### src/rtl/mips_multicycle_control_if.sv
// rtl/mips_multicycle_control_if.sv - control/datapath signal bundle for the multicycle MIPS controller
interface mips_multicycle_control_if;
  logic [5:0] opcode;
  logic       zero;
  logic       pc_en;
  logic       pc_write;
  logic       branch;
  logic       iord;
  logic       mem_read;
  logic       mem_write;
  logic       ir_write;
  logic       mem_to_reg;
  logic       reg_dst;
  logic       reg_write;
  logic       alu_src_a;
  logic [1:0] alu_src_b;
  logic [1:0] alu_op;
  logic [1:0] pc_src;
  logic       illegal_op;
  logic [3:0] state;

  modport master (
    input  opcode, zero,
    output pc_en, pc_write, branch, iord, mem_read, mem_write, ir_write,
           mem_to_reg, reg_dst, reg_write, alu_src_a, alu_src_b, alu_op,
           pc_src, illegal_op, state
  );

  modport slave (
    output opcode, zero,
    input  pc_en, pc_write, branch, iord, mem_read, mem_write, ir_write,
           mem_to_reg, reg_dst, reg_write, alu_src_a, alu_src_b, alu_op,
           pc_src, illegal_op, state
  );
endinterface

### src/rtl/mips_multicycle_control.sv
// rtl/mips_multicycle_control.sv - main Moore control FSM for the multicycle MIPS datapath
module mips_multicycle_control (
  input  logic                          clk,
  input  logic                          reset,
  mips_multicycle_control_if.master     bus
);

  typedef enum logic [3:0] {
    S_FETCH  = 4'd0,
    S_DECODE = 4'd1,
    S_MEMADR = 4'd2,
    S_MEMRD  = 4'd3,
    S_MEMWB  = 4'd4,
    S_MEMWR  = 4'd5,
    S_EXEC   = 4'd6,
    S_ALUWB  = 4'd7,
    S_BRANCH = 4'd8,
    S_ADDIEX = 4'd9,
    S_ADDIWB = 4'd10,
    S_JUMP   = 4'd11
  } state_t;

  localparam logic [5:0] OP_R    = 6'b000000;
  localparam logic [5:0] OP_LW   = 6'b100011;
  localparam logic [5:0] OP_SW   = 6'b101011;
  localparam logic [5:0] OP_BEQ  = 6'b000100;
  localparam logic [5:0] OP_ADDI = 6'b001000;
  localparam logic [5:0] OP_J    = 6'b000010;

  // Plain vector register so codes 12-15 are representable and recover cleanly.
  logic [3:0] state_q;
  state_t     cur;
  state_t     nxt;

  logic       pc_write_c, branch_c, iord_c, mem_read_c, mem_write_c, ir_write_c;
  logic       mem_to_reg_c, reg_dst_c, reg_write_c, alu_src_a_c, illegal_op_c;
  logic [1:0] alu_src_b_c, alu_op_c, pc_src_c;

  assign cur = state_t'(state_q);

  // State register: reset always returns to FETCH, abandoning any instruction.
  always_ff @(posedge clk) begin
    if (reset) state_q <= S_FETCH;
    else       state_q <= nxt;
  end

  // Next-state and Moore output decode from the current state.
  always_comb begin
    nxt          = S_FETCH;
    pc_write_c   = 1'b0;
    branch_c     = 1'b0;
    iord_c       = 1'b0;
    mem_read_c   = 1'b0;
    mem_write_c  = 1'b0;
    ir_write_c   = 1'b0;
    mem_to_reg_c = 1'b0;
    reg_dst_c    = 1'b0;
    reg_write_c  = 1'b0;
    alu_src_a_c  = 1'b0;
    alu_src_b_c  = 2'b00;
    alu_op_c     = 2'b00;
    pc_src_c     = 2'b00;
    illegal_op_c = 1'b0;
    case (cur)
      S_FETCH: begin
        mem_read_c  = 1'b1;
        ir_write_c  = 1'b1;
        alu_src_b_c = 2'b01;
        pc_write_c  = 1'b1;
        nxt         = S_DECODE;
      end
      S_DECODE: begin
        alu_src_b_c = 2'b11;
        case (bus.opcode)
          OP_LW, OP_SW: nxt = S_MEMADR;
          OP_R:         nxt = S_EXEC;
          OP_BEQ:       nxt = S_BRANCH;
          OP_ADDI:      nxt = S_ADDIEX;
          OP_J:         nxt = S_JUMP;
          default: begin
            nxt          = S_FETCH;
            illegal_op_c = 1'b1;
          end
        endcase
      end
      S_MEMADR: begin
        alu_src_a_c = 1'b1;
        alu_src_b_c = 2'b10;
        nxt         = (bus.opcode == OP_SW) ? S_MEMWR : S_MEMRD;
      end
      S_MEMRD: begin
        mem_read_c = 1'b1;
        iord_c     = 1'b1;
        nxt        = S_MEMWB;
      end
      S_MEMWB: begin
        reg_write_c  = 1'b1;
        mem_to_reg_c = 1'b1;
      end
      S_MEMWR: begin
        mem_write_c = 1'b1;
        iord_c      = 1'b1;
      end
      S_EXEC: begin
        alu_src_a_c = 1'b1;
        alu_op_c    = 2'b10;
        nxt         = S_ALUWB;
      end
      S_ALUWB: begin
        reg_write_c = 1'b1;
        reg_dst_c   = 1'b1;
      end
      S_BRANCH: begin
        alu_src_a_c = 1'b1;
        alu_op_c    = 2'b01;
        branch_c    = 1'b1;
        pc_src_c    = 2'b01;
      end
      S_ADDIEX: begin
        alu_src_a_c = 1'b1;
        alu_src_b_c = 2'b10;
        nxt         = S_ADDIWB;
      end
      S_ADDIWB: begin
        reg_write_c = 1'b1;
      end
      S_JUMP: begin
        pc_write_c = 1'b1;
        pc_src_c   = 2'b10;
      end
      default: nxt = S_FETCH;
    endcase
  end

  // Reset masks every strobe so no write leaks out while the FSM is being cleared.
  assign bus.pc_write   = ~reset & pc_write_c;
  assign bus.branch     = ~reset & branch_c;
  assign bus.iord       = ~reset & iord_c;
  assign bus.mem_read   = ~reset & mem_read_c;
  assign bus.mem_write  = ~reset & mem_write_c;
  assign bus.ir_write   = ~reset & ir_write_c;
  assign bus.mem_to_reg = ~reset & mem_to_reg_c;
  assign bus.reg_dst    = ~reset & reg_dst_c;
  assign bus.reg_write  = ~reset & reg_write_c;
  assign bus.alu_src_a  = ~reset & alu_src_a_c;
  assign bus.illegal_op = ~reset & illegal_op_c;
  assign bus.alu_src_b  = reset ? 2'b00 : alu_src_b_c;
  assign bus.alu_op     = reset ? 2'b00 : alu_op_c;
  assign bus.pc_src     = reset ? 2'b00 : pc_src_c;
  assign bus.pc_en      = ~reset & (pc_write_c | (branch_c & bus.zero));
  assign bus.state      = state_q;

endmodule

### src/flat_wrapper.sv
// flat-port wrapper written by rule: the top's interface ports become plain ports
module mips_multicycle_control_flat 
  (clk, reset, bus_opcode, bus_zero, bus_pc_en, bus_pc_write, bus_branch, bus_iord, bus_mem_read, bus_mem_write, bus_ir_write, bus_mem_to_reg, bus_reg_dst, bus_reg_write, bus_alu_src_a, bus_alu_src_b, bus_alu_op, bus_pc_src, bus_illegal_op, bus_state);
  mips_multicycle_control_if bus_i ();
  input  logic clk;
  input  logic reset;
  input wire logic [$bits(bus_i.opcode)-1:0] bus_opcode;
  input wire logic [$bits(bus_i.zero)-1:0] bus_zero;
  output wire logic [$bits(bus_i.pc_en)-1:0] bus_pc_en;
  output wire logic [$bits(bus_i.pc_write)-1:0] bus_pc_write;
  output wire logic [$bits(bus_i.branch)-1:0] bus_branch;
  output wire logic [$bits(bus_i.iord)-1:0] bus_iord;
  output wire logic [$bits(bus_i.mem_read)-1:0] bus_mem_read;
  output wire logic [$bits(bus_i.mem_write)-1:0] bus_mem_write;
  output wire logic [$bits(bus_i.ir_write)-1:0] bus_ir_write;
  output wire logic [$bits(bus_i.mem_to_reg)-1:0] bus_mem_to_reg;
  output wire logic [$bits(bus_i.reg_dst)-1:0] bus_reg_dst;
  output wire logic [$bits(bus_i.reg_write)-1:0] bus_reg_write;
  output wire logic [$bits(bus_i.alu_src_a)-1:0] bus_alu_src_a;
  output wire logic [$bits(bus_i.alu_src_b)-1:0] bus_alu_src_b;
  output wire logic [$bits(bus_i.alu_op)-1:0] bus_alu_op;
  output wire logic [$bits(bus_i.pc_src)-1:0] bus_pc_src;
  output wire logic [$bits(bus_i.illegal_op)-1:0] bus_illegal_op;
  output wire logic [$bits(bus_i.state)-1:0] bus_state;
  assign bus_i.opcode = bus_opcode;
  assign bus_i.zero = bus_zero;
  assign bus_pc_en = bus_i.pc_en;
  assign bus_pc_write = bus_i.pc_write;
  assign bus_branch = bus_i.branch;
  assign bus_iord = bus_i.iord;
  assign bus_mem_read = bus_i.mem_read;
  assign bus_mem_write = bus_i.mem_write;
  assign bus_ir_write = bus_i.ir_write;
  assign bus_mem_to_reg = bus_i.mem_to_reg;
  assign bus_reg_dst = bus_i.reg_dst;
  assign bus_reg_write = bus_i.reg_write;
  assign bus_alu_src_a = bus_i.alu_src_a;
  assign bus_alu_src_b = bus_i.alu_src_b;
  assign bus_alu_op = bus_i.alu_op;
  assign bus_pc_src = bus_i.pc_src;
  assign bus_illegal_op = bus_i.illegal_op;
  assign bus_state = bus_i.state;
  mips_multicycle_control u_core (.clk(clk), .reset(reset), .bus(bus_i));
endmodule
### config.mk
export PLATFORM = asap7
export DESIGN_NAME = mips_multicycle_control_flat
export DESIGN_NICKNAME = d
export VERILOG_FILES = /design/src/rtl/mips_multicycle_control_if.sv /design/src/rtl/mips_multicycle_control.sv /design/src/flat_wrapper.sv
export SDC_FILE = /design/constraint.sdc
export NUM_CORES = 1
export LEC_CHECK = 0
export BUFFER_PORTS_ARGS = -buffer_cell BUFx2_ASAP7_75t_R
export CORE_MARGIN = 1.2
export CORE_UTILIZATION = 48
export CORNER = TC
export CTS_CLUSTER_DIAMETER = 30
export DETAILED_ROUTE_END_ITERATION = 10
export PLACE_DENSITY = 0.88
export RECOVER_POWER = 50
export SYNTH_ARGS = -nofsm -noshare
export SYNTH_HDL_FRONTEND = slang
export SYNTH_SLANG_ARGS = --single-unit
### constraint.sdc
# times in ps, capacitances in fF
create_clock -name clk -period 250 [get_ports clk]
set_input_delay 37.5 -clock clk [delete_from_list [all_inputs] [get_ports clk]]
set_output_delay 37.5 -clock clk [all_outputs]
set_load 3 [all_outputs]
==> results of run 1 <==
[area by class of cell]
class | instances | area, µm²
Inverter | 12 | 0.685
Fill cell | 79 | 2.81
Clock buffer | 3 | 0.219
Sequential cell | 4 | 1.20
Tap cell | 30 | 0.875
Multi-Input combinational cell | 61 | 6.82
Timing Repair Buffer | 49 | 4.67
[placed cells by master, fill, tap and decap left out, drive strengths merged]
master   n
AND2     6
AND3     5
AND4     4
AND5     1
AO21     3
AO221    1
AO33     1
AOI211   2
AOI221   1
BUF     52
DFFHQN   4
INV     12
NAND2    5
NOR2     9
OA21     4
OA211    5
OR2      1
OR3      5
OR4      2
OR5      2
XNOR2    2
XOR2     2
[path summary, 6_finish.rpt]
| kind | cells after the start | start | slack [ps] | end |
|---|---|---|---|---|
| max | 5 | u_core.bus.state[1] | -13 | bus_pc_en |
| min | 3 | reset | 58 | u_core.bus.state[0] |
| max reg2reg | 7 | u_core.bus.state[3] | 15 | u_core.bus.state[1] |
| min reg2reg | 4 | u_core.bus.state[2] | 103 | u_core.bus.state[0] |
[logic make-up after synthesis]
| logic type | share of synthesized area [%] |
|---|---|
| DFF | 12.8 |
| AOI/OAI and AO/OA | 23.0 |
| xor gates and xnor gates | 7.19 |
| and+or+nand+nor | 41.9 |
| buffers and inverters | 15.2 |
[critical path: stages, from the launching register on]
cell and delay (ps):
DFFHQNx2 66, BUFx6f 27, BUFx6f 18, OA211x2 33, OA21x2 25, BUFx6f 18
[per-stage QoR]
step                      setup WS, ps  total power [mW]  hold slack, ps
final                            -12.6            0.0796            57.6
after global placement            10.5            0.0520            88.7
after floorplan                   16.5            0.0417            57.1
after global routing             -17.6            0.0826            57.2
after CTS                        -10.9            0.0771            55.6
after detailed placement          3.30            0.0523            88.6
[report_power, final]
part	leakage [nW]	internal [mW]	switching (mW)
Clock	0.205	0.0121	0.00759
Combinational	16.2	0.0203	0.0188
Sequential	0.993	0.0200	0.000833
Total	17.4	0.0523	0.0272
[repair_timing]
action	CTS	global route
pin swaps	6	1
hold endpoints to repair	0	0
gates resized for setup	28	3
setup buffers	8	3
setup endpoints to repair	16	12
[metal layers]
metal  up-vias  GRT usage (%)  wire, µm
M1         384              -         -
M3          79           16.2       136
M4          16           2.11        34
M6           0              0         0
M7           -              0         0
M5           0           2.37        10
M2         515           15.4        91
==> summary.md, run 1 <==
| Metric | Value |
|---|---|
| Clock sink total | 4 |
| Dpl cells | 145 |
| Startpoint Class | flip-flop |
| Reg clk slew, reported paths | 11 ps |
| ANT nets after route | 0 |
| Drt drc | 0 |
| Die extent in x | 6.76 µm |
| Worst Path Required | 213 ps |
| Final Max Tran Viols | 0 |
| 1st-iter DRT viols | 16 |
| WS Path Type | reg -> out |
| Max Cap Viol | 0 |
| Final Hold Fails | 0 |
| Final wirelength | 273 µm |
| Total GRT Usage | 7.51% |
| Pwr dens | 5500 nW/µm² |
| Grt total ovfl | 0 |
| Top FF cell, synth | DFFHQNx1 |
| Die outline height | 6.76 µm |
| I/O Pins | 31 |
| Cts bufs inserted | 3 |
| Area after DPL | 12.2 µm² |
| Max reg flops | 4 |
| Worst EP arrival | 225 ps |
| Diode count | 0 |
| Die area | 45.7 µm² |
| Synth cell types | 30 |
| Final net count | 140 |
| DR vias/cell | 6.25 |
| Min cycle time layout | 263 ps |
| H-tree lvl count | 1 |
| DP HPWL | 198 µm |
| Max_slew headroom | 84.8% |
| Slew @ Worst Pin | 48.5 ps |
| Largest area contributor in the netlist | DFFHQNx1 |
| Final core utilization | 83.7% |
| Asr flop ratio synth | 0% |
| Synthesized Nets | 92 |
| Initial Util | 52.8% |
| CTS tree | built |
| Sum Neg Setup Slack | -70.0 ps |
| Clk root buf | BUFx2 |
| Syn-to-layout area delta | 58.5% |
| Worst Hold Class | in -> reg |
| Yosys top cell area share | 12.8% |
| Crit. End Element | output pin |
| Clock skew | 2.16 ps |
| RSZ-0062 raised after global routing | true |
| Fin worst setup slack | -12.6 ps |
| Hold_buf cts | 0 |
| Syn avg cell area | 0.110 µm² |
| Share of layout cells above drive strength 1 | 67.4% |
| FMAX | 3810 MHz |
| Netlist Area Pre-Place | 9.13 µm² |
| Drt wl/cell | 1.72 µm |
| Run status | finished with violations |
| Setup-failing EPs final | 10 |
| Via count | 994 |
| Largest net degree at the start of global routing | 8 |
| Most frequent cell after synthesis | NOR2x1 |
| Row cnt | 15 |
| Final GP Congestion | 0.504 |
| Peak supply drop | 0.00248 V |
| #FFs+latches synth | 4 |
| Failing checks | setup timing |
| Leak | 17.4 nW |
| TritonRoute pass-1 iters | 2 |
| Global-route wire length before repair | 432 µm |
| CTS max path bufs | 2 |
| Core Box Area | 17.3 µm² |
| Design area | 14.5 µm² |
| Worst-Skew Late Latency | 34 ps |
| Commonest cells in the netlist | 8 x NOR2x1, 7 x INVx1, 6 x AND2x2 |
| Port Buffers | 30 |
| Top fanout value on the critical path | 7 |
| Vias in the first global route | 924 |
| Largest cells by area after synthesis | DFFHQNx1 13%, NOR2x1 7.7%, OA211x2 6.4% |
| Yosys Warn Count | 1 |
| Final period util | 105% |
| Cells after synthesis | 83 |
| Sequential-to-total area share from yosys stat | 12.8% |
| Finished Layout Cells | 159 |
No activity file was read; power rests on OpenSTA's default activity.
==> run 2: changes to the inputs <==
==> constraint.sdc (replaced) <==
# times in ps, capacitances in fF
create_clock -name clk -period 250 [get_ports clk]
set_input_delay 37.5 -clock clk [delete_from_list [all_inputs] [get_ports clk]]
set_output_delay 37.5 -clock clk [all_outputs]
set_load 10 [all_outputs]
==> run 2 against run 1 <==
  * The flow still finishes with violations (setup timing)
  * Maximum frequency fell by 5.6%
  * Flip-flop and latch count did not move
  * Final area rose by 11%
  * Core utilization rose by 9.5 points
  * Highest routed layer unchanged
  * Routed wire length rose by 31%
  * Critical endpoint unchanged
  * Largest cell class unchanged
  * Register-to-register slack improved by 8 ps
  * Via count rose by 9.0%
  * Cell count rose by 0.63%
  * First-iteration DRC count rose by 69%
  * Clock skew fell by 0.38 ps
  * Non-clock buffer count did not move
  * Critical path type unchanged
  * Sequential share of layout area fell by 0.85 points
==> summary.md, run 2 (synthesis results as in run 1) <==
| Metric | Value |
|---|---|
| Most common cell after layout, fill and taps aside | BUFx6f |
| 1st-iter DRT viols | 27 |
| Final period util | 111% |
| Pwr dens | 6340 nW/µm² |
| Worst-Skew Late Latency | 36 ps |
| Run status | finished with violations |
| Area after DPL | 12.6 µm² |
| Row cnt | 15 |
| Final Total Pwr | 0.102 mW |
| Setup-failing EPs final | 16 |
| Most frequent cells in the layout | 17 x BUFx6f, 16 x BUFx2, 15 x BUFx3 |
| Max reg flops | 4 |
| DP HPWL | 205 µm |
| Dpl ws | 6.04 ps |
| Sum Neg Setup Slack | -203 ps |
| Grt total ovfl | 0 |
| Max_slew headroom | 83.8% |
| Die outline height | 6.76 µm |
| Final Max Tran Viols | 0 |
| Via count | 1083 |
| CTS max path bufs | 2 |
| Final GP Congestion | 0.533 |
| Drt wl/cell | 2.24 µm |
| I/O Pins | 31 |
| Min cycle time layout | 278 ps |
| H-tree lvl count | 1 |
| Worst EP arrival | 241 ps |
| Global-route wire length before repair | 457 µm |
| Hold_buf cts | 0 |
| Drt drc | 0 |
| ANT nets after route | 0 |
| DR vias/cell | 6.77 |
| Top fanout value on the critical path | 5 |
| CTS tree | built |
| Crit. End Element | output pin |
| Worst Hold Class | in -> reg |
| Peak supply drop | 0.00320 V |
| Core Box Area | 17.3 µm² |
| TritonRoute pass-1 iters | 2 |
| Reg clk slew, reported paths | 13 ps |
| Port Buffers | 30 |
| RSZ-0062 raised after global routing | true |
| Die extent in x | 6.76 µm |
| Cts bufs inserted | 3 |
| Fin worst setup slack | -28.1 ps |
| Final net count | 140 |
| Vias in the first global route | 957 |
| Final wirelength | 358 µm |
| Worst Path Required | 213 ps |
| Diode count | 0 |
| Final Hold Fails | 0 |
| FMAX | 3600 MHz |
| Clock skew | 1.78 ps |
| Final core utilization | 93.2% |
| Die area | 45.7 µm² |
| Syn-to-layout area delta | 76.5% |
| Clk root buf | BUFx2 |
| Max Cap Viol | 0 |
| Initial Util | 52.8% |
| Share of layout cells above drive strength 1 | 71.5% |
| Slew @ Worst Pin | 51.8 ps |
| Design area | 16.1 µm² |
| Total GRT Usage | 8.09% |
| Largest net degree at the start of global routing | 14 |
| Leak | 21.4 nW |
| Clock sink total | 4 |
| Startpoint Class | flip-flop |
| WS Path Type | reg -> out |
| Failing checks | setup timing |
run 2: changes by cell type in the layout (fill, tap and decap cells not counted), moves of 2 or more:
cell / change
INVx1: -2
INVx3: +2
BUFx12f: +4
BUFx2: -5
BUFx6f: +6
BUFx3: -5
run 2: worst paths after layout:
path | from | endpoint | slack [ps] | depth (start not counted)
max | u_core.bus.state[0] | bus_pc_en | -28 | 4
min | reset | u_core.bus.state[0] | 64 | 4
max reg2reg | u_core.bus.state[0] | u_core.bus.state[1] | 23 | 6
min reg2reg | u_core.bus.state[1] | u_core.bus.state[0] | 98 | 3
run 2: per-stage QoR:
stage | hold slack [ps] | cells
2_1_floorplan | 57.1 | 83
6_report | 63.6 | 160
4_1_cts | 60.7 | 156
3_3_place_gp | 97.3 | 146
3_5_place_dp | 97.2 | 146
5_1_grt | 64.1 | 160
run 2: cell type report:
| cell class | count | area [µm²] |
|---|---|---|
| clock buffers | 4 | 0.292 |
| fillers | 44 | 1.17 |
| inverters | 12 | 0.773 |
| multi-input cells | 61 | 7.14 |
| flip-flops and latches | 4 | 1.20 |
| well taps | 30 | 0.875 |
| repair buffers | 49 | 5.83 |
run 2: metal layers:
layer	GRT usage, %	wire length, µm	part of all wire (%)	up-vias
M2	15.8	113	32	569
M1	-	-	-	384
M6	0	0	0	0
M3	17.5	185	52	113
M5	2.57	11	3.1	0
M4	3.07	48	13	17
M7	0	0	0	-
run 2: critical path, cell delays in order, from the launching register on:
cell and delay, ps:
DFFHQNx2 76, BUFx3 33, OA211x2 39, OA21x2 25, BUFx3 29
run 2: what timing repair did:
action                     4_1_cts  5_1_grt
setup endpoints to repair       18       18
setup buffers                    6        4
gates resized for setup         50       18
pin swaps                        4        6
run 2: power by group:
part | switching, mW | total [mW] | internal [mW]
clock network | 0.00982 | 0.0258 | 0.0160
registers | 0.00124 | 0.0212 | 0.0200
logic | 0.0305 | 0.0551 | 0.0245
total | 0.0416 | 0.102 | 0.0605
==> run 3: changes to the inputs <==
Settings changed: CELL_PAD_IN_SITES_DETAIL_PLACEMENT set to 0, CELL_PAD_IN_SITES_GLOBAL_PLACEMENT set to 2, CORE_ASPECT_RATIO set to 1.75, CORE_UTILIZATION 48 to 27, PLACE_DENSITY 0.88 to 0.87.
==> run 3 against run 2 <==
  * Largest cell class unchanged
  * Clock power fell by 3%
  * Die area increased by 50%
  * Critical endpoint is now bus_reg_write
  * First-iteration DRC count fell by 89%
  * The run still ends with setup timing unresolved
  * Largest power group unchanged
==> summary.md, run 3 (synthesis results as in run 1) <==
| Metric | Value |
|---|---|
| ANT nets after route | 0 |
| TritonRoute pass-1 iters | 4 |
| Critical path's largest stage delay | 53 ps |
| Final core utilization | 54.6% |
| Area after DPL | 13.6 µm² |
| Diode count | 0 |
| CTS tree | built |
| Hold_ws | 62.2 ps |
| Crit path from | u_core.bus.state[2] |
| CP Depth | 6 |
| Final period util | 107% |
| H-tree lvl count | 1 |
| Top fanout value on the critical path | 5 |
| R2r startpoint | u_core.bus.state[1] |
| Drt drc | 0 |
| WS Path Type | reg -> out |
| Dpl ws | 4.92 ps |
| Failing checks | setup timing |
| Share of layout cells above drive strength 1 | 73.5% |
| Clock sink total | 4 |
| Global-route wire length before repair | 448 µm |
| Cts bufs inserted | 3 |
| Reg clk slew, reported paths | 12 ps |
| Hold_buf cts | 0 |
| Worst EP arrival | 230 ps |
| Max Cap Viol | 0 |
| Dpl cells | 174 |
| Worst Hold Class | in -> reg |
| Crit path max-delay cell type | DFFHQNx1 |
| Most common cell after layout, fill and taps aside | BUFx6f |
| Final Max Tran Viols | 0 |
| R2R setup slack | 14 ps |
| Sum Neg Setup Slack | -136 ps |
| Final net count | 146 |
| Final Hold Fails | 0 |
| Via count | 966 |
| Max reg flops | 4 |
| Setup-failing EPs final | 16 |
| Reg2reg end | u_core.bus.state[1] |
| Leak | 22.0 nW |
| Final GP Congestion | 0.457 |
| DR vias/cell | 5.08 |
| Run status | finished with violations |
| Peak supply drop | 0.00152 V |
| Cell mode on critical path | BUFx6f |
| Buf/Inv on CP | 3 |
| Die extent in x | 6.80 µm |
| Clk root buf | BUFx2 |
| Fin worst setup slack | -17.5 ps |
| Worst-Skew Late Latency | 36 ps |
| Final Total Pwr | 0.0993 mW |
| Total GRT Usage | 5.28% |
| Row cnt | 27 |
| Port Buffers | 30 |
| Syn-to-layout area delta | 88.3% |
| Die outline height | 10.1 µm |
| I/O Pins | 31 |
| RSZ-0062 raised after global routing | true |
| Vias in the first global route | 1002 |
| Largest net degree at the start of global routing | 8 |
| R2r worst-path depth | 7 |
| Max_slew headroom | 83.6% |
| CTS max path bufs | 2 |
| Initial Util | 29.0% |
| Critical-path cell list | BUFx6f -> INVx8 -> OR4x1 -> OA211x2 -> NOR2x2 -> BUFx6f |
| Core Box Area | 31.5 µm² |
| Pwr dens | 5780 nW/µm² |
| Slew @ Worst Pin | 52.6 ps |
| Grt total ovfl | 0 |
| Die area | 68.6 µm² |
| Most frequent cells in the layout | 23 x BUFx6f, 19 x BUFx3, 16 x BUFx2 |
| Design area | 17.2 µm² |
| Startpoint Class | flip-flop |
| Top Family by Delay on Critical Path | buffers and inverters |
| Crit. End Element | output pin |
| DP HPWL | 215 µm |
| Worst Path Required | 213 ps |
| Final wirelength | 278 µm |
| Critical Path End | bus_reg_write |
| FMAX | 3740 MHz |
| Clock skew | 2.13 ps |
| Finished Layout Cells | 190 |
| 1st-iter DRT viols | 3 |
| Min cycle time layout | 268 ps |
| Drt wl/cell | 1.46 µm |
run 3: worst min-delay path: stages:
cell	delay, ps
BUFx2	20
INVx1	9
AND4x1	14
OA211x2	29
run 3: worst min path at each step:
stage	from	endpoint	slack, ps	depth (start not counted)
4_1_cts	bus_opcode[1]	u_core.bus.state[2]	63	4
5_1_grt	bus_opcode[1]	u_core.bus.state[2]	63	4
2_1_floorplan	reset	u_core.bus.state[0]	57	2
3_5_place_dp	bus_opcode[4]	u_core.bus.state[3]	98	4
6_report	bus_opcode[1]	u_core.bus.state[2]	62	4
3_3_place_gp	bus_opcode[1]	u_core.bus.state[3]	97	3
run 3: routing by layer:
metal	global-route usage, %	wire length [µm]	vias to the layer above
M7	0	0	-
M2	8.59	84	504
M1	-	-	396
M6	0	0	0
M3	12.0	156	54
M5	2.95	13	0
M4	1.74	24	12
run 3: layout make-up:
type	instances	area, µm²
inverter	12	0.758
sequential	4	1.20
tap	54	1.57
multi-input combinational	61	7.22
fill	194	14.3
timing repair buffer	55	6.15
clock buffer	4	0.292
run 3: report_power, final:
| part | switching [mW] | internal (mW) | leakage [nW] | total [mW] |
|---|---|---|---|---|
| combinational | 0.0291 | 0.0243 | 20.7 | 0.0534 |
| sequential | 0.00114 | 0.0199 | 0.993 | 0.0211 |
| clock | 0.00893 | 0.0160 | 0.273 | 0.0249 |
run 3: what timing repair did:
| action | in CTS | in global routing |
|---|---|---|
| pin swaps | 10 | 1 |
| gates resized for setup | 60 | 8 |
| endpoints found under the setup margin | 18 | 18 |
| setup buffers | 12 | 0 |
